### config.mk
export PLATFORM = ihp-sg13g2
export DESIGN_NAME = seg_scan_decoder
export DESIGN_NICKNAME = d
export VERILOG_FILES = /design/src/rtl/seg_scan_decoder.sv
export SDC_FILE = /design/constraint.sdc
export NUM_CORES = 1
export LEC_CHECK = 0
export ABC_AREA = 1
export BUFFER_PORTS_ARGS = -buffer_cell sg13g2_buf_4
export CAP_MARGIN = 20
export CORE_ASPECT_RATIO = 1.25
export CORE_UTILIZATION = 64
export CTS_CLUSTER_DIAMETER = 40
export DETAILED_ROUTE_END_ITERATION = 7
export PLACE_DENSITY = 0.9
export SLEW_MARGIN = 10
export SYNTH_ARGS = -nofsm -noshare
export SYNTH_HDL_FRONTEND = slang
export SYNTH_SLANG_ARGS = --single-unit
export TNS_END_PERCENT = 5
### constraint.sdc
create_clock -name clk -period 2.1 [get_ports clk]
set_input_delay 0.105 -clock clk [delete_from_list [all_inputs] [get_ports clk]]
set_output_delay 0.105 -clock clk [all_outputs]
set_load 0.1 [all_outputs]
### src/rtl/seg_scan_decoder.sv
// Rebuilds the 16-bit hex value and decimal points from scanned, active-low AN/SEG display lines.
// Latency: 2 (sync) + SETTLE_CYC (stability) + 2 (capture, frame commit) clk from final digit to dat_vld.
// No backpressure: observe-only receiver; outputs are pulses/levels, nothing is held off.
module seg_scan_decoder #(
   parameter int SETTLE_CYC  = 16,     // must be >= 2
   parameter int TIMEOUT_CYC = 400000
) (
   input  logic        clk,
   input  logic        rst_n,
   input  logic [3:0]  an,
   input  logic [7:0]  seg,
   output logic [15:0] dat,
   output logic [3:0]  dp,
   output logic        dat_vld,
   output logic        seg_err,
   output logic        an_err,
   output logic        stale
);

   localparam int SW = $clog2(SETTLE_CYC + 1);
   localparam int TW = $clog2(TIMEOUT_CYC + 1);

   typedef enum logic [1:0] {
      ST_WAIT   = 2'd0,
      ST_STABLE = 2'd1,
      ST_SAMPLE = 2'd2,
      ST_HOLD   = 2'd3
   } state_t;

   // Decoded pattern {g..a} (1 = lit) -> {match, nibble}
   function automatic logic [4:0] hex_dec(input logic [6:0] p);
      logic [4:0] r;
      case (p)
         7'h3F:   r = 5'h10;
         7'h06:   r = 5'h11;
         7'h5B:   r = 5'h12;
         7'h4F:   r = 5'h13;
         7'h66:   r = 5'h14;
         7'h6D:   r = 5'h15;
         7'h7D:   r = 5'h16;
         7'h07:   r = 5'h17;
         7'h7F:   r = 5'h18;
         7'h6F:   r = 5'h19;
         7'h77:   r = 5'h1A;
         7'h7C:   r = 5'h1B;
         7'h39:   r = 5'h1C;
         7'h5E:   r = 5'h1D;
         7'h79:   r = 5'h1E;
         7'h71:   r = 5'h1F;
         default: r = 5'h00;
      endcase
      return r;
   endfunction

   logic [3:0]    an_s1_q, an_s2_q;
   logic [7:0]    seg_s1_q, seg_s2_q;
   logic [11:0]   cur;

   state_t        state_q, state_d;
   logic [11:0]   prev_q, prev_d;
   logic [11:0]   smp_q, smp_d;
   logic [SW-1:0] cnt_q, cnt_d;
   logic [TW-1:0] to_cnt_q, to_cnt_d;
   logic [3:0]    mask_q, mask_d;
   logic [15:0]   shd_dat_q, shd_dat_d;
   logic [3:0]    shd_dp_q, shd_dp_d;
   logic [15:0]   dat_q, dat_d;
   logic [3:0]    dp_q, dp_d;
   logic          dat_vld_q, dat_vld_d;
   logic          seg_err_q, seg_err_d;
   logic          an_err_q, an_err_d;
   logic          stale_q, stale_d;

   logic [3:0]    an_low;
   logic [4:0]    dec;
   logic          cap;

   // Two-flop synchronizer on the raw display lines
   always_ff @(posedge clk or negedge rst_n) begin
      if (!rst_n) begin
         an_s1_q  <= '0;
         an_s2_q  <= '0;
         seg_s1_q <= '0;
         seg_s2_q <= '0;
      end else begin
         an_s1_q  <= an;
         an_s2_q  <= an_s1_q;
         seg_s1_q <= seg;
         seg_s2_q <= seg_s1_q;
      end
   end

   assign cur    = {an_s2_q, seg_s2_q};
   assign an_low = ~smp_q[11:8];
   assign dec    = hex_dec(~smp_q[6:0]);

   // Next-state: settle tracking, digit capture, frame commit and staleness timeout
   always_comb begin
      state_d   = state_q;
      prev_d    = cur;
      smp_d     = smp_q;
      cnt_d     = cnt_q;
      to_cnt_d  = to_cnt_q;
      mask_d    = mask_q;
      shd_dat_d = shd_dat_q;
      shd_dp_d  = shd_dp_q;
      dat_d     = dat_q;
      dp_d      = dp_q;
      dat_vld_d = 1'b0;
      seg_err_d = 1'b0;
      an_err_d  = 1'b0;
      stale_d   = stale_q;
      cap       = 1'b0;

      // Commit the frame the cycle after all four slots are filled
      if (mask_q == 4'hF) begin
         dat_d     = shd_dat_q;
         dp_d      = shd_dp_q;
         dat_vld_d = 1'b1;
         mask_d    = 4'h0;
         stale_d   = 1'b0;
      end

      case (state_q)
         ST_WAIT: begin
            if (cur != prev_q) begin
               state_d = ST_STABLE;
               cnt_d   = SW'(1);
            end
         end
         ST_STABLE: begin
            if (cur != prev_q) begin
               cnt_d = SW'(1);
            end else if (cnt_q == SW'(SETTLE_CYC - 1)) begin
               // cur has now held for SETTLE_CYC consecutive cycles
               state_d = ST_SAMPLE;
               smp_d   = cur;
            end else begin
               cnt_d = cnt_q + SW'(1);
            end
         end
         ST_SAMPLE: begin
            state_d = ST_HOLD;
            if (an_low == 4'h0) begin
               // blank period between digits: nothing to record
            end else if (!$onehot(an_low)) begin
               an_err_d = 1'b1;
            end else if (dec[4]) begin
               cap = 1'b1;
               for (int i = 0; i < 4; i++) begin
                  if (an_low[i]) begin
                     shd_dat_d[4*i +: 4] = dec[3:0];
                     shd_dp_d[i]         = ~smp_q[7];
                     mask_d[i]           = 1'b1;
                  end
               end
            end else begin
               seg_err_d = 1'b1;
               mask_d    = mask_d & ~an_low;
            end
         end
         ST_HOLD: begin
            // Compare against the sampled value so a change landing in SAMPLE is not missed
            if (cur != smp_q) begin
               state_d = ST_STABLE;
               cnt_d   = SW'(1);
            end
         end
         default: state_d = ST_WAIT;
      endcase

      // A capture in the same cycle as the timeout wins
      if (cap) begin
         to_cnt_d = '0;
      end else if (to_cnt_q != TW'(TIMEOUT_CYC)) begin
         to_cnt_d = to_cnt_q + TW'(1);
      end else begin
         stale_d = 1'b1;
         mask_d  = 4'h0;
      end
   end

   // State and output registers
   always_ff @(posedge clk or negedge rst_n) begin
      if (!rst_n) begin
         state_q   <= ST_WAIT;
         prev_q    <= '0;
         smp_q     <= '0;
         cnt_q     <= '0;
         to_cnt_q  <= '0;
         mask_q    <= '0;
         shd_dat_q <= '0;
         shd_dp_q  <= '0;
         dat_q     <= '0;
         dp_q      <= '0;
         dat_vld_q <= 1'b0;
         seg_err_q <= 1'b0;
         an_err_q  <= 1'b0;
         stale_q   <= 1'b1;
      end else begin
         state_q   <= state_d;
         prev_q    <= prev_d;
         smp_q     <= smp_d;
         cnt_q     <= cnt_d;
         to_cnt_q  <= to_cnt_d;
         mask_q    <= mask_d;
         shd_dat_q <= shd_dat_d;
         shd_dp_q  <= shd_dp_d;
         dat_q     <= dat_d;
         dp_q      <= dp_d;
         dat_vld_q <= dat_vld_d;
         seg_err_q <= seg_err_d;
         an_err_q  <= an_err_d;
         stale_q   <= stale_d;
      end
   end

   assign dat     = dat_q;
   assign dp      = dp_q;
   assign dat_vld = dat_vld_q;
   assign seg_err = seg_err_q;
   assign an_err  = an_err_q;
   assign stale   = stale_q;

endmodule

==> results of run 1 <==
==> routing by layer <==
metal / vias up / part of all wire (%) / routed length [um] / track usage, %
Metal2: 2040 / 57 / 9549 / 26.47
Metal4: 0 / 6.6 / 1117 / 0.4382
Metal5: - / 0 / 0 / 0
Metal1: 2238 / - / - / -
Metal3: 209 / 37 / 6137 / 12.01
==> kinds of logic (layout without fill, tap and decap cells) <==
logic type | Yosys count | in the layout
buffers and inverters | 82 | 204
XOR/XNOR | 17 | 17
multiplexers | 20 | 20
AND/OR/NAND/NOR | 316 | 316
flip-flops | 122 | 122
AO/OA/AOI/OAI | 37 | 37
==> worst max-delay path, cell delays in order, from the launching register on <==
cell and delay (ns):
dfrbpq_1 0.26, nand2_1 0.10, nor2_1 0.14, nor2b_1 0.15
nor2_1 0.06, nand2_1 0.06, nor3_2 0.04, nand2_2 0.08
buf_2 0.14, buf_1 0.17, a21oi_1 0.14, nor2_1 0.10
==> layout make-up <==
cell class              count  area, um2
multi-input cells         390       3600
repair buffers             82      987.0
fillers                   566       3451
flip-flops and latches    122       5977
clock buffers              49      856.4
inverters                  67      381.0
clock inverters             6      32.66
==> flip-flops by register name (all words and copies together) (netlist names), 2 cells and up <==
signal / count
seg_s2_q: 8
state_q: 2
to_cnt_q: 19
prev_q: 12
shd_dat_q: 16
mask_q: 4
an_s1_q: 4
cnt_q: 5
an_s2_q: 4
dat: 16
seg_s1_q: 8
dp: 4
smp_q: 12
shd_dp_q: 4
==> stage by stage <==
| stage | hold WS [ns] | cell area (um2) | instances | setup slack [ns] |
|---|---|---|---|---|
| floorplan | 0.1372 | 10180 | 594 | 0.9444 |
| global placement | 0.1844 | 10730 | 648 | 0.6440 |
| global route | 0.1004 | 11830 | 716 | 0.3955 |
| finish | 0.1466 | 11830 | 716 | 0.5138 |
| detailed placement | 0.1842 | 10730 | 648 | 0.5691 |
| CTS | 0.1287 | 11830 | 716 | 0.5400 |
==> what timing repair did <==
action,CTS,global route
hold buffers,13,0
setup endpoints to repair,0,0
endpoints found under the hold margin,14,0
==> synth_stat cells (8+ instances only) <==
| master | count | share of area (%) |
|---|---|---|
| nor2_1 | 58 | 4.1 |
| dfrbpq_1 | 122 | 59 |
| nand2_1 | 139 | 9.9 |
| a21oi_1 | 17 | 1.5 |
| nand2_2 | 9 | 0.96 |
| nor2b_1 | 10 | 0.89 |
| nand4_1 | 8 | 0.86 |
| mux2_1 | 20 | 3.6 |
| o21ai_1 | 18 | 1.6 |
| xnor2_1 | 11 | 1.6 |
| inv_1 | 60 | 3.2 |
| nor2_2 | 8 | 0.86 |
| nor3_2 | 11 | 1.8 |
| nand3_1 | 36 | 3.2 |
| nor3_1 | 23 | 2.1 |
==> where the power goes <==
group	total [uW]	internal (uW)	switching [uW]
logic	108	50.2	58.1
clock network	1810	1140	675
registers	3150	3140	14.3
total	5070	4320	748
==> worst max path at each step <==
| stage | from | endpoint | slack (ns) | cells past startpoint |
|---|---|---|---|---|
| detailed placement | smp_q[2]$_DFFE_PN0P_ | shd_dat_q[0]$_DFFE_PN0P_ | 0.57 | 12 |
| global route | smp_q[2]$_DFFE_PN0P_ | stale$_DFF_PN1_ | 0.40 | 11 |
| floorplan | smp_q[0]$_DFFE_PN0P_ | to_cnt_q[14]$_DFFE_PN0P_ | 0.94 | 13 |
| finish | smp_q[5]$_DFFE_PN0P_ | stale$_DFF_PN1_ | 0.51 | 11 |
| CTS | smp_q[2]$_DFFE_PN0P_ | stale$_DFF_PN1_ | 0.54 | 11 |
| global placement | smp_q[3]$_DFFE_PN0P_ | mask_q[3]$_DFF_PN0_ | 0.64 | 11 |
==> cells in the final DEF, fill, tap and decap left out <==
cell type      instances
nand2_1              139
dfrbpq_1             122
buf_4                 70
inv_1                 66
nor2_1                58
nand3_1               36
buf_1                 29
nor3_1                23
mux2_1                20
o21ai_1               18
a21oi_1               17
buf_8                 16
dlygate4sd3_1         13
nor3_2                11
xnor2_1               11
nor2b_1               10
nand2_2                9
nand4_1                8
nor2_2                 8
inv_2                  6
nand2b_1               6
xor2_1                 6
nor4_1                 3
and2_1                 3
buf_2                  3
a21oi_2                1
nand3b_1               1
inv_4                  1
or3_1                  1
a22oi_1                1
==> results.md, run 1 <==
- # Taps: 0
- Cells on worst reg2reg path: 11
- Worst R2R End: stale$_DFF_PN1_
- First-pass GRT wire length: 27,980 um
- Setup TNS: 0 ns
- Die Ht: 176.0 um
- Area of the mapped netlist: 10,180 um2
- Main combinational cell family by area after synthesis: simple AND/OR/NAND/NOR gates
- Routed Antenna Nets: 0
- ANT cells: 0
- Sequential fraction of the synthesis area: 58.73%
- Die X: 147.8 um
- Status: finished with violations
- Final wirelength: 16,800 um
- Drt pass-1 iters: 4
- Post-layout util: 77.42%
- Pins over their fanout limit: 1
- CTS tree: done
- Worst VDD drop: 8.394 mV
- Synthesized area per cell: 17.13 um2
- End of the worst hold path: seg_s1_q[7]$_DFF_PN0_
- Drt drc: 0
- Worst-margin pin slew: 0.6127 ns
- Fmax: 0.6304 GHz
- I/O Buffers: 37
- Warnings from Yosys: 1
- Final setup viols: 0
- Slew headroom: 75.56%
- Complex-gate fraction of the synthesized area: 3.369%
- Flop2flop setup slack: 0.51 ns
- WP data arrival: 1.88 ns
- Power consumption: 5072 uW
- Fin crit period: 1.586 ns
- Setup Crit Path Kind: flip-flop to flip-flop
- Total die area: 26,010 um2
- Vias: 4,487
- Grt total ovfl: 0
- Vias in the first global route: 4,363
- Initial antenna violation count: 0
- CP Capture Type: flip-flop
- Unrepaired setup endpoints after global routing: false
- Vias/cell: 6.267
- Worst R2R Start: smp_q[5]$_DFFE_PN0P_
- Post CTS Setup Buffer Count: 0
- Clock slew at reported path FFs: 0.04 ns
- Yosys cell types: 29
- CTS Buffer Depth: 3
- Worst-Skew Late Latency: 0.43 ns
- Crit share post-route: 75.53%
- I/O pin count: 38
- Share of cells above drive strength 1: 17.46%
- Crit Path Max Fanout: 8
- Min-Delay Startpoint: seg[7]
- Area Growth Syn to Fin: 16.28%
- Min-delay worst type: primary input to flip-flop
- Final hold vios: 0
- Top_reg_cell synth: dfrbpq_1
- Failing checks: fanout limit
- # H-tree levels: 5
- Root buf cell: buf_4
- Nets: 726
- P_leak: 0.3098 uW
- PwrDens: 428.6 nW/um2
- Largest net degree at the start of global routing: 17
- Post-CTS sizing: 0
- Starting Density: 66.58%
- Maxcap violations: 0
- Seq cells post-synth: 122
- Gpl congestion: 0.4761
- CP startpoint kind: flip-flop
- Clock Skews: 0.008360 ns
- Hold path depth: 2
- Net Count, Synth: 608
- Cts bufs inserted: 49
- Drt initial violations: 298
- Worst endpoint required time: 2.39 ns
- Gr usage total: 9.299%
- Wire per inst: 23.47 um
- Synthesized-area fraction occupied by and/or/nand/nor cells: 26.01%
- CTS Sinks: 122
- Final slew viol count: 0
- Hpwl dp: 11,640 um
- CORE AREA: 15,280 um2
- Post-synthesis mux area share: 3.566%
- Rows: 36
- Synthesized netlist cell count: 594
- Xor and xnor area share after synthesis: 2.425%
Power figures use the tool's default switching activity.
==> run 2, diff against run 1 <==
--- a/config.mk
+++ b/config.mk
@@ -9,10 +9,10 @@
 export BUFFER_PORTS_ARGS = -buffer_cell sg13g2_buf_4
 export CAP_MARGIN = 20
 export CORE_ASPECT_RATIO = 1.25
-export CORE_UTILIZATION = 64
+export CORE_UTILIZATION = 59
 export CTS_CLUSTER_DIAMETER = 40
 export DETAILED_ROUTE_END_ITERATION = 7
-export PLACE_DENSITY = 0.9
+export PLACE_DENSITY = 0.84
 export SLEW_MARGIN = 10
 export SYNTH_ARGS = -nofsm -noshare
 export SYNTH_HDL_FRONTEND = slang
==> constraint.sdc (replaced) <==
create_clock -name clk -period 1.5 [get_ports clk]
set_input_delay 0.075 -clock clk [delete_from_list [all_inputs] [get_ports clk]]
set_output_delay 0.075 -clock clk [all_outputs]
set_load 0.1 [all_outputs]
==> run 2 against run 1 <==
Effect of this change:
- the run still ends with fanout limit unresolved
- cell count is 1.4% higher
- critical path type unchanged
- worst setup slack got worse by 0.41 ns
- largest power group unchanged
- die area grew 6.6%
==> results.md, run 2 (synthesized netlist as in run 1, its figures left out) <==
- Nets: 736
- Final hold vios: 0
- Slew headroom: 85.04%
- Combinational share of power: 1.7%
- Top reg by flops: to_cnt_q
- Metal4 wire len: 1075 um
- CP startpoint kind: flip-flop
- Worst-Skew Late Latency: 0.37 ns
- Grt total ovfl: 0
- Die Ht: 181.8 um
- Hpwl dp: 11,770 um
- Routed Antenna Nets: 0
- Cell Int Power: 7640 uW
- P_leak: 0.3799 uW
- Worst VDD drop: 12.03 mV
- Die X: 152.5 um
- Initial antenna violation count: 0
- Fmax: 0.7140 GHz
- CTS tree: done
- ANT cells: 0
- # Taps: 0
- Gpl congestion: 0.4904
- Pins over their fanout limit: 1
- Worst hold margin: 0.07797 ns
- Maxcap violations: 0
- Largest net degree at the start of global routing: 17
- CP Capture Type: flip-flop
- Root buf cell: buf_8
- Drt pass-1 iters: 5
- Gr usage total: 8.909%
- CTS Buffer Depth: 3
- Wire per inst: 24.02 um
- Metal3 wire len: 6238 um
- Final wirelength: 17,440 um
- Cells on worst reg2reg path: 11
- Sw power: 1359 uW
- Max reg flops: 19
- Starting Density: 60.49%
- Fin crit period: 1.401 ns
- Worst endpoint required time: 1.73 ns
- Vias/cell: 6.083
- Wire length on Metal2: 10,120 um
- Cts bufs inserted: 49
- Status: finished with violations
- Vias: 4,416
- Rows: 38
- Flop pwr share: 49.2%
- I/O Buffers: 37
- Min-delay worst type: primary input to asynchronous set/reset pin
- Power share of the clock group: 49.1%
- Area Growth Syn to Fin: 24.25%
- Clock slew at reported path FFs: 0.03 ns
- CTS Sinks: 122
- Setup Crit Path Kind: flip-flop to flip-flop
- Most frequent cells in the layout: nand2_1 (139), dfrbpq_1 (119), inv_1 (64), nor2_1 (58), buf_4 (41)
- Final slew viol count: 0
- Crit share post-route: 93.37%
- Crit Path Max Fanout: 5
- First-pass GRT wire length: 28,290 um
- Drt drc: 0
- Switch share: 15.10%
- Worst-margin pin slew: 0.3751 ns
- Failing checks: fanout limit
- Total die area: 27,730 um2
- Vias in the first global route: 4,345
- Most common cell after layout, fill and taps aside: nand2_1
- Clock Skews: 0.01099 ns
- Final setup viols: 0
- Drt initial violations: 341
- WP data arrival: 1.63 ns
- Share of cells above drive strength 1: 18.73%
- Setup TNS: 0 ns
- I/O pin count: 38
- # H-tree levels: 5
- PwrDens: 711.7 nW/um2
- CORE AREA: 16,820 um2
[run 2: cell count changes in the layout (fill, tap and decap cells not counted), moves of 3 or more]
cell	before	now
buf_1	29	34
dfrbpq_2	0	3
dfrbpq_1	122	119
buf_8	16	37
buf_4	70	41
buf_16	0	16
[run 2: cell type report]
type | instances | area, um2
clock inverters | 6 | 32.66
clock buffers | 49 | 1504
repair buffers | 92 | 1141
flip-flops and latches | 122 | 5982
inverters | 67 | 384.7
multi-input cells | 390 | 3600
fillers | 629 | 4179
[run 2: through the flow]
step | power (uW) | setup slack [ns] | instance area, um2 | utilization (%) | std cells
finish | 8999 | 0.09940 | 12640 | 75.16 | 726
global route | 9225 | -0.03349 | 12640 | 75.16 | 726
CTS | 9025 | 0.07974 | 12600 | 74.92 | 723
detailed placement | 4586 | 0.1029 | 10870 | 64.62 | 656
global placement | 4579 | 0.1882 | 10870 | 64.62 | 656
floorplan | 4500 | 0.3444 | 10180 | - | 594
[run 2: worst max-delay path, cell delays in order, from the launching register on]
cell and delay (ns):
dfrbpq_1 0.19, inv_1 0.07, nor2_1 0.05, nor2_1 0.10, nor2b_1 0.14, nand2_1 0.07, nor2_1 0.11, nand3_1 0.14
buf_4 0.12, buf_1 0.07, buf_1 0.10, o21ai_1 0.11
[run 2: routing by layer]
layer	part of all wire [%]	global-route usage, %	vias to the layer above
Metal1	-	-	2271
Metal2	58	25.97	1976
Metal3	36	10.98	169
Metal4	6.2	0.6922	0
Metal5	0	0	-
[run 2: path summary, 6_finish.rpt]
kind,start,to,slack [ns]
setup / recovery,seg_s2_q[3]$_DFF_PN0_,smp_q[4]$_DFFE_PN0P_,0.1
hold / removal,rst_n,to_cnt_q[6]$_DFFE_PN0P_,0.08
setup reg to reg,seg_s2_q[3]$_DFF_PN0_,smp_q[4]$_DFFE_PN0P_,0.1
hold reg to reg,seg_s1_q[0]$_DFF_PN0_,seg_s2_q[0]$_DFF_PN0_,0.19
max in group asynchronous,rst_n,seg_s1_q[4]$_DFF_PN0_,1.05
min in group clk,an[1],an_s1_q[1]$_DFF_PN0_,0.18
[run 2: power groups by stage]
stage          logic, uW  registers, uW  clock network [uW]
2_1_floorplan       49.1           4450                   0
3_3_place_gp         126           4450                   0
3_5_place_dp         131           4450                   0
4_1_cts              153           4420                4450
5_1_grt              172           4430                4630
6_report             153           4420                4420
[run 2: timing repair]
item | CTS | global route
setup buffers | 0 | 3
endpoints found under the hold margin | 12 | 0
gates resized for setup | 0 | 6
setup endpoints to repair | 0 | 46
hold buffers | 12 | 0
==> run 3, diff against run 2 <==
--- a/config.mk
+++ b/config.mk
@@ -13,6 +13,7 @@
 export CTS_CLUSTER_DIAMETER = 40
 export DETAILED_ROUTE_END_ITERATION = 7
 export PLACE_DENSITY = 0.84
+export RECOVER_POWER = 25
 export SLEW_MARGIN = 10
 export SYNTH_ARGS = -nofsm -noshare
 export SYNTH_HDL_FRONTEND = slang
==> run 3 against run 2 <==
Effect of this change:
- the run still ends with fanout limit unresolved
- sequential share of layout area about the same
- critical path depth unchanged
- power about the same
- register-to-register slack about the same
- global-route usage unchanged
- count of clock-buffer cells in the layout unchanged
- non-clock buffer count unchanged
- largest cell class unchanged
==> results.md, run 3 (synthesized netlist as in run 1, its figures left out) <==
- Wire length on Metal2: 10,060 um
- Vias: 4,414
- Max reg flops: 19
- Flop2flop setup slack: 0.09 ns
- I/O pin count: 38
- Clock slew at reported path FFs: 0.03 ns
- I/O Buffers: 37
- Most frequent cells in the layout: nand2_1 (139), dfrbpq_1 (119), inv_1 (64), nor2_1 (58), buf_8 (37)
- Status: finished with violations
- Final setup viols: 0
- Vias in the first global route: 4,345
- Initial antenna violation count: 0
- CP startpoint kind: flip-flop
- Drt pass-1 iters: 5
- Cell count after placement: 656
- Gr usage total: 8.909%
- CP dominant cell by count: nor2_1
- Vias/cell: 6.080
- Worst path bufs/invs: 4
- Delay-heaviest family, CP: simple AND/OR/NAND/NOR gates
- Post-layout util: 75.12%
- P_leak: 0.3786 uW
- Placed cell areas: 10,870 um2
- CTS Buffer Depth: 3
- Worst VDD drop: 12.03 mV
- Failing checks: fanout limit
- CTS Sinks: 122
- Fmax: 0.7110 GHz
- Root buf cell: buf_8
- Share of cells above drive strength 1: 16.94%
- CP Cell Sequence: inv_1 -> nor2_1 -> nor2_1 -> nor2b_1 -> nand2_1 -> nor2_1 -> nand3_1 -> buf_4 -> buf_1 -> buf_1 -> o21ai_1
- # H-tree levels: 5
- Final wirelength: 17,440 um
- Die Ht: 181.8 um
- Nets: 736
- Total die area: 27,730 um2
- Slowest CP cell: dfrbpq_1
- Final hold vios: 0
- Worst endpoint required time: 1.73 ns
- Setup Crit Path Kind: flip-flop to flip-flop
- # Taps: 0
- First-pass GRT wire length: 28,290 um
- CORE AREA: 16,820 um2
- Routed Antenna Nets: 0
- Crit Path Max Fanout: 5
- Largest net degree at the start of global routing: 17
- Gpl congestion: 0.4904
- ANT cells: 0
- Worst-margin pin slew: 0.3762 ns
- Top reg by flops: to_cnt_q
- Min-delay worst type: primary input to asynchronous set/reset pin
- WP data arrival: 1.63 ns
- Metal4 wire len: 1128 um
- Maxcap violations: 0
- Hpwl dp: 11,770 um
- Worst-Skew Late Latency: 0.37 ns
- Slew headroom: 85.00%
- Fin crit period: 1.406 ns
- Design area: 12,640 um2
- Non-filler instance count after layout: 726
- Drt drc: 0
- Pins over their fanout limit: 1
- Most common cell after layout, fill and taps aside: nand2_1
- Grt total ovfl: 0
- Area Growth Syn to Fin: 24.18%
- PwrDens: 711.8 nW/um2
- Drt initial violations: 309
- Cts bufs inserted: 49
- CP Capture Type: flip-flop
- Final slew viol count: 0
- Starting Density: 60.49%
- Wire per inst: 24.02 um
- Die X: 152.5 um
- Crit share post-route: 93.76%
- Rows: 38
- Clock Skews: 0.01090 ns
- CTS tree: done
- Slowest stage delay, CP: 0.19 ns
- Metal3 wire len: 6243 um
[run 3: report_power, final]
group	total [uW]	switching [uW]	internal, uW
logic	148	81.4	66.9
registers	4420	21.0	4400
clock network	4420	1260	3170
[run 3: stage by stage]
step           hold WS (ns)  power [uW]  TNS [ns]  setup WS [ns]
3_3_place_gp         0.1666        4579         0         0.1882
6_report             0.1889        8995         0        0.09357
2_1_floorplan        0.1072        4500         0         0.3444
3_5_place_dp         0.1671        4586         0         0.1029
4_1_cts             0.06271        9025         0        0.07974
5_1_grt              0.1943        9220  -0.06144       -0.03349
[run 3: layout make-up]
class	count	area [um2]
clock buffers	49	1504
clock inverters	6	32.66
fillers	628	4186
inverters	67	384.7
multi-input cells	390	3600
flip-flops and latches	122	5982
repair buffers	92	1134
[run 3: worst register-to-register path, stage by stage, from the launching register on]
cell and delay, ns:
dfrbpq_1 0.19, inv_1 0.07, nor2_1 0.05, nor2_1 0.10, nor2b_1 0.14, nand2_1 0.07
nor2_1 0.12, nand3_1 0.14, buf_4 0.12, buf_1 0.07, buf_1 0.10, o21ai_1 0.11
[run 3: worst paths after layout]
kind | from | to | cells past startpoint
worst max-delay path | seg_s2_q[3]$_DFF_PN0_ | smp_q[4]$_DFFE_PN0P_ | 11
worst min-delay path | rst_n | to_cnt_q[6]$_DFFE_PN0P_ | 2
worst max register to register | seg_s2_q[3]$_DFF_PN0_ | smp_q[4]$_DFFE_PN0P_ | 11
worst min register to register | seg_s1_q[0]$_DFF_PN0_ | seg_s2_q[0]$_DFF_PN0_ | 0
max in group asynchronous | rst_n | seg_s1_q[4]$_DFF_PN0_ | 3
min in group clk | seg_s1_q[0]$_DFF_PN0_ | seg_s2_q[0]$_DFF_PN0_ | 0
[run 3: repair_timing]
action / in CTS / in global routing
endpoints found under the hold margin: 12 / 0
setup buffers: 0 / 3
endpoints found under the setup margin: 0 / 46
hold buffers: 12 / 0
resized for setup: 0 / 6
[run 3: per-layer routing]
layer	global-route usage (%)	part of all wire, %
Metal5	0	0
Metal4	0.6922	6.5
Metal3	10.98	36
Metal2	25.97	58
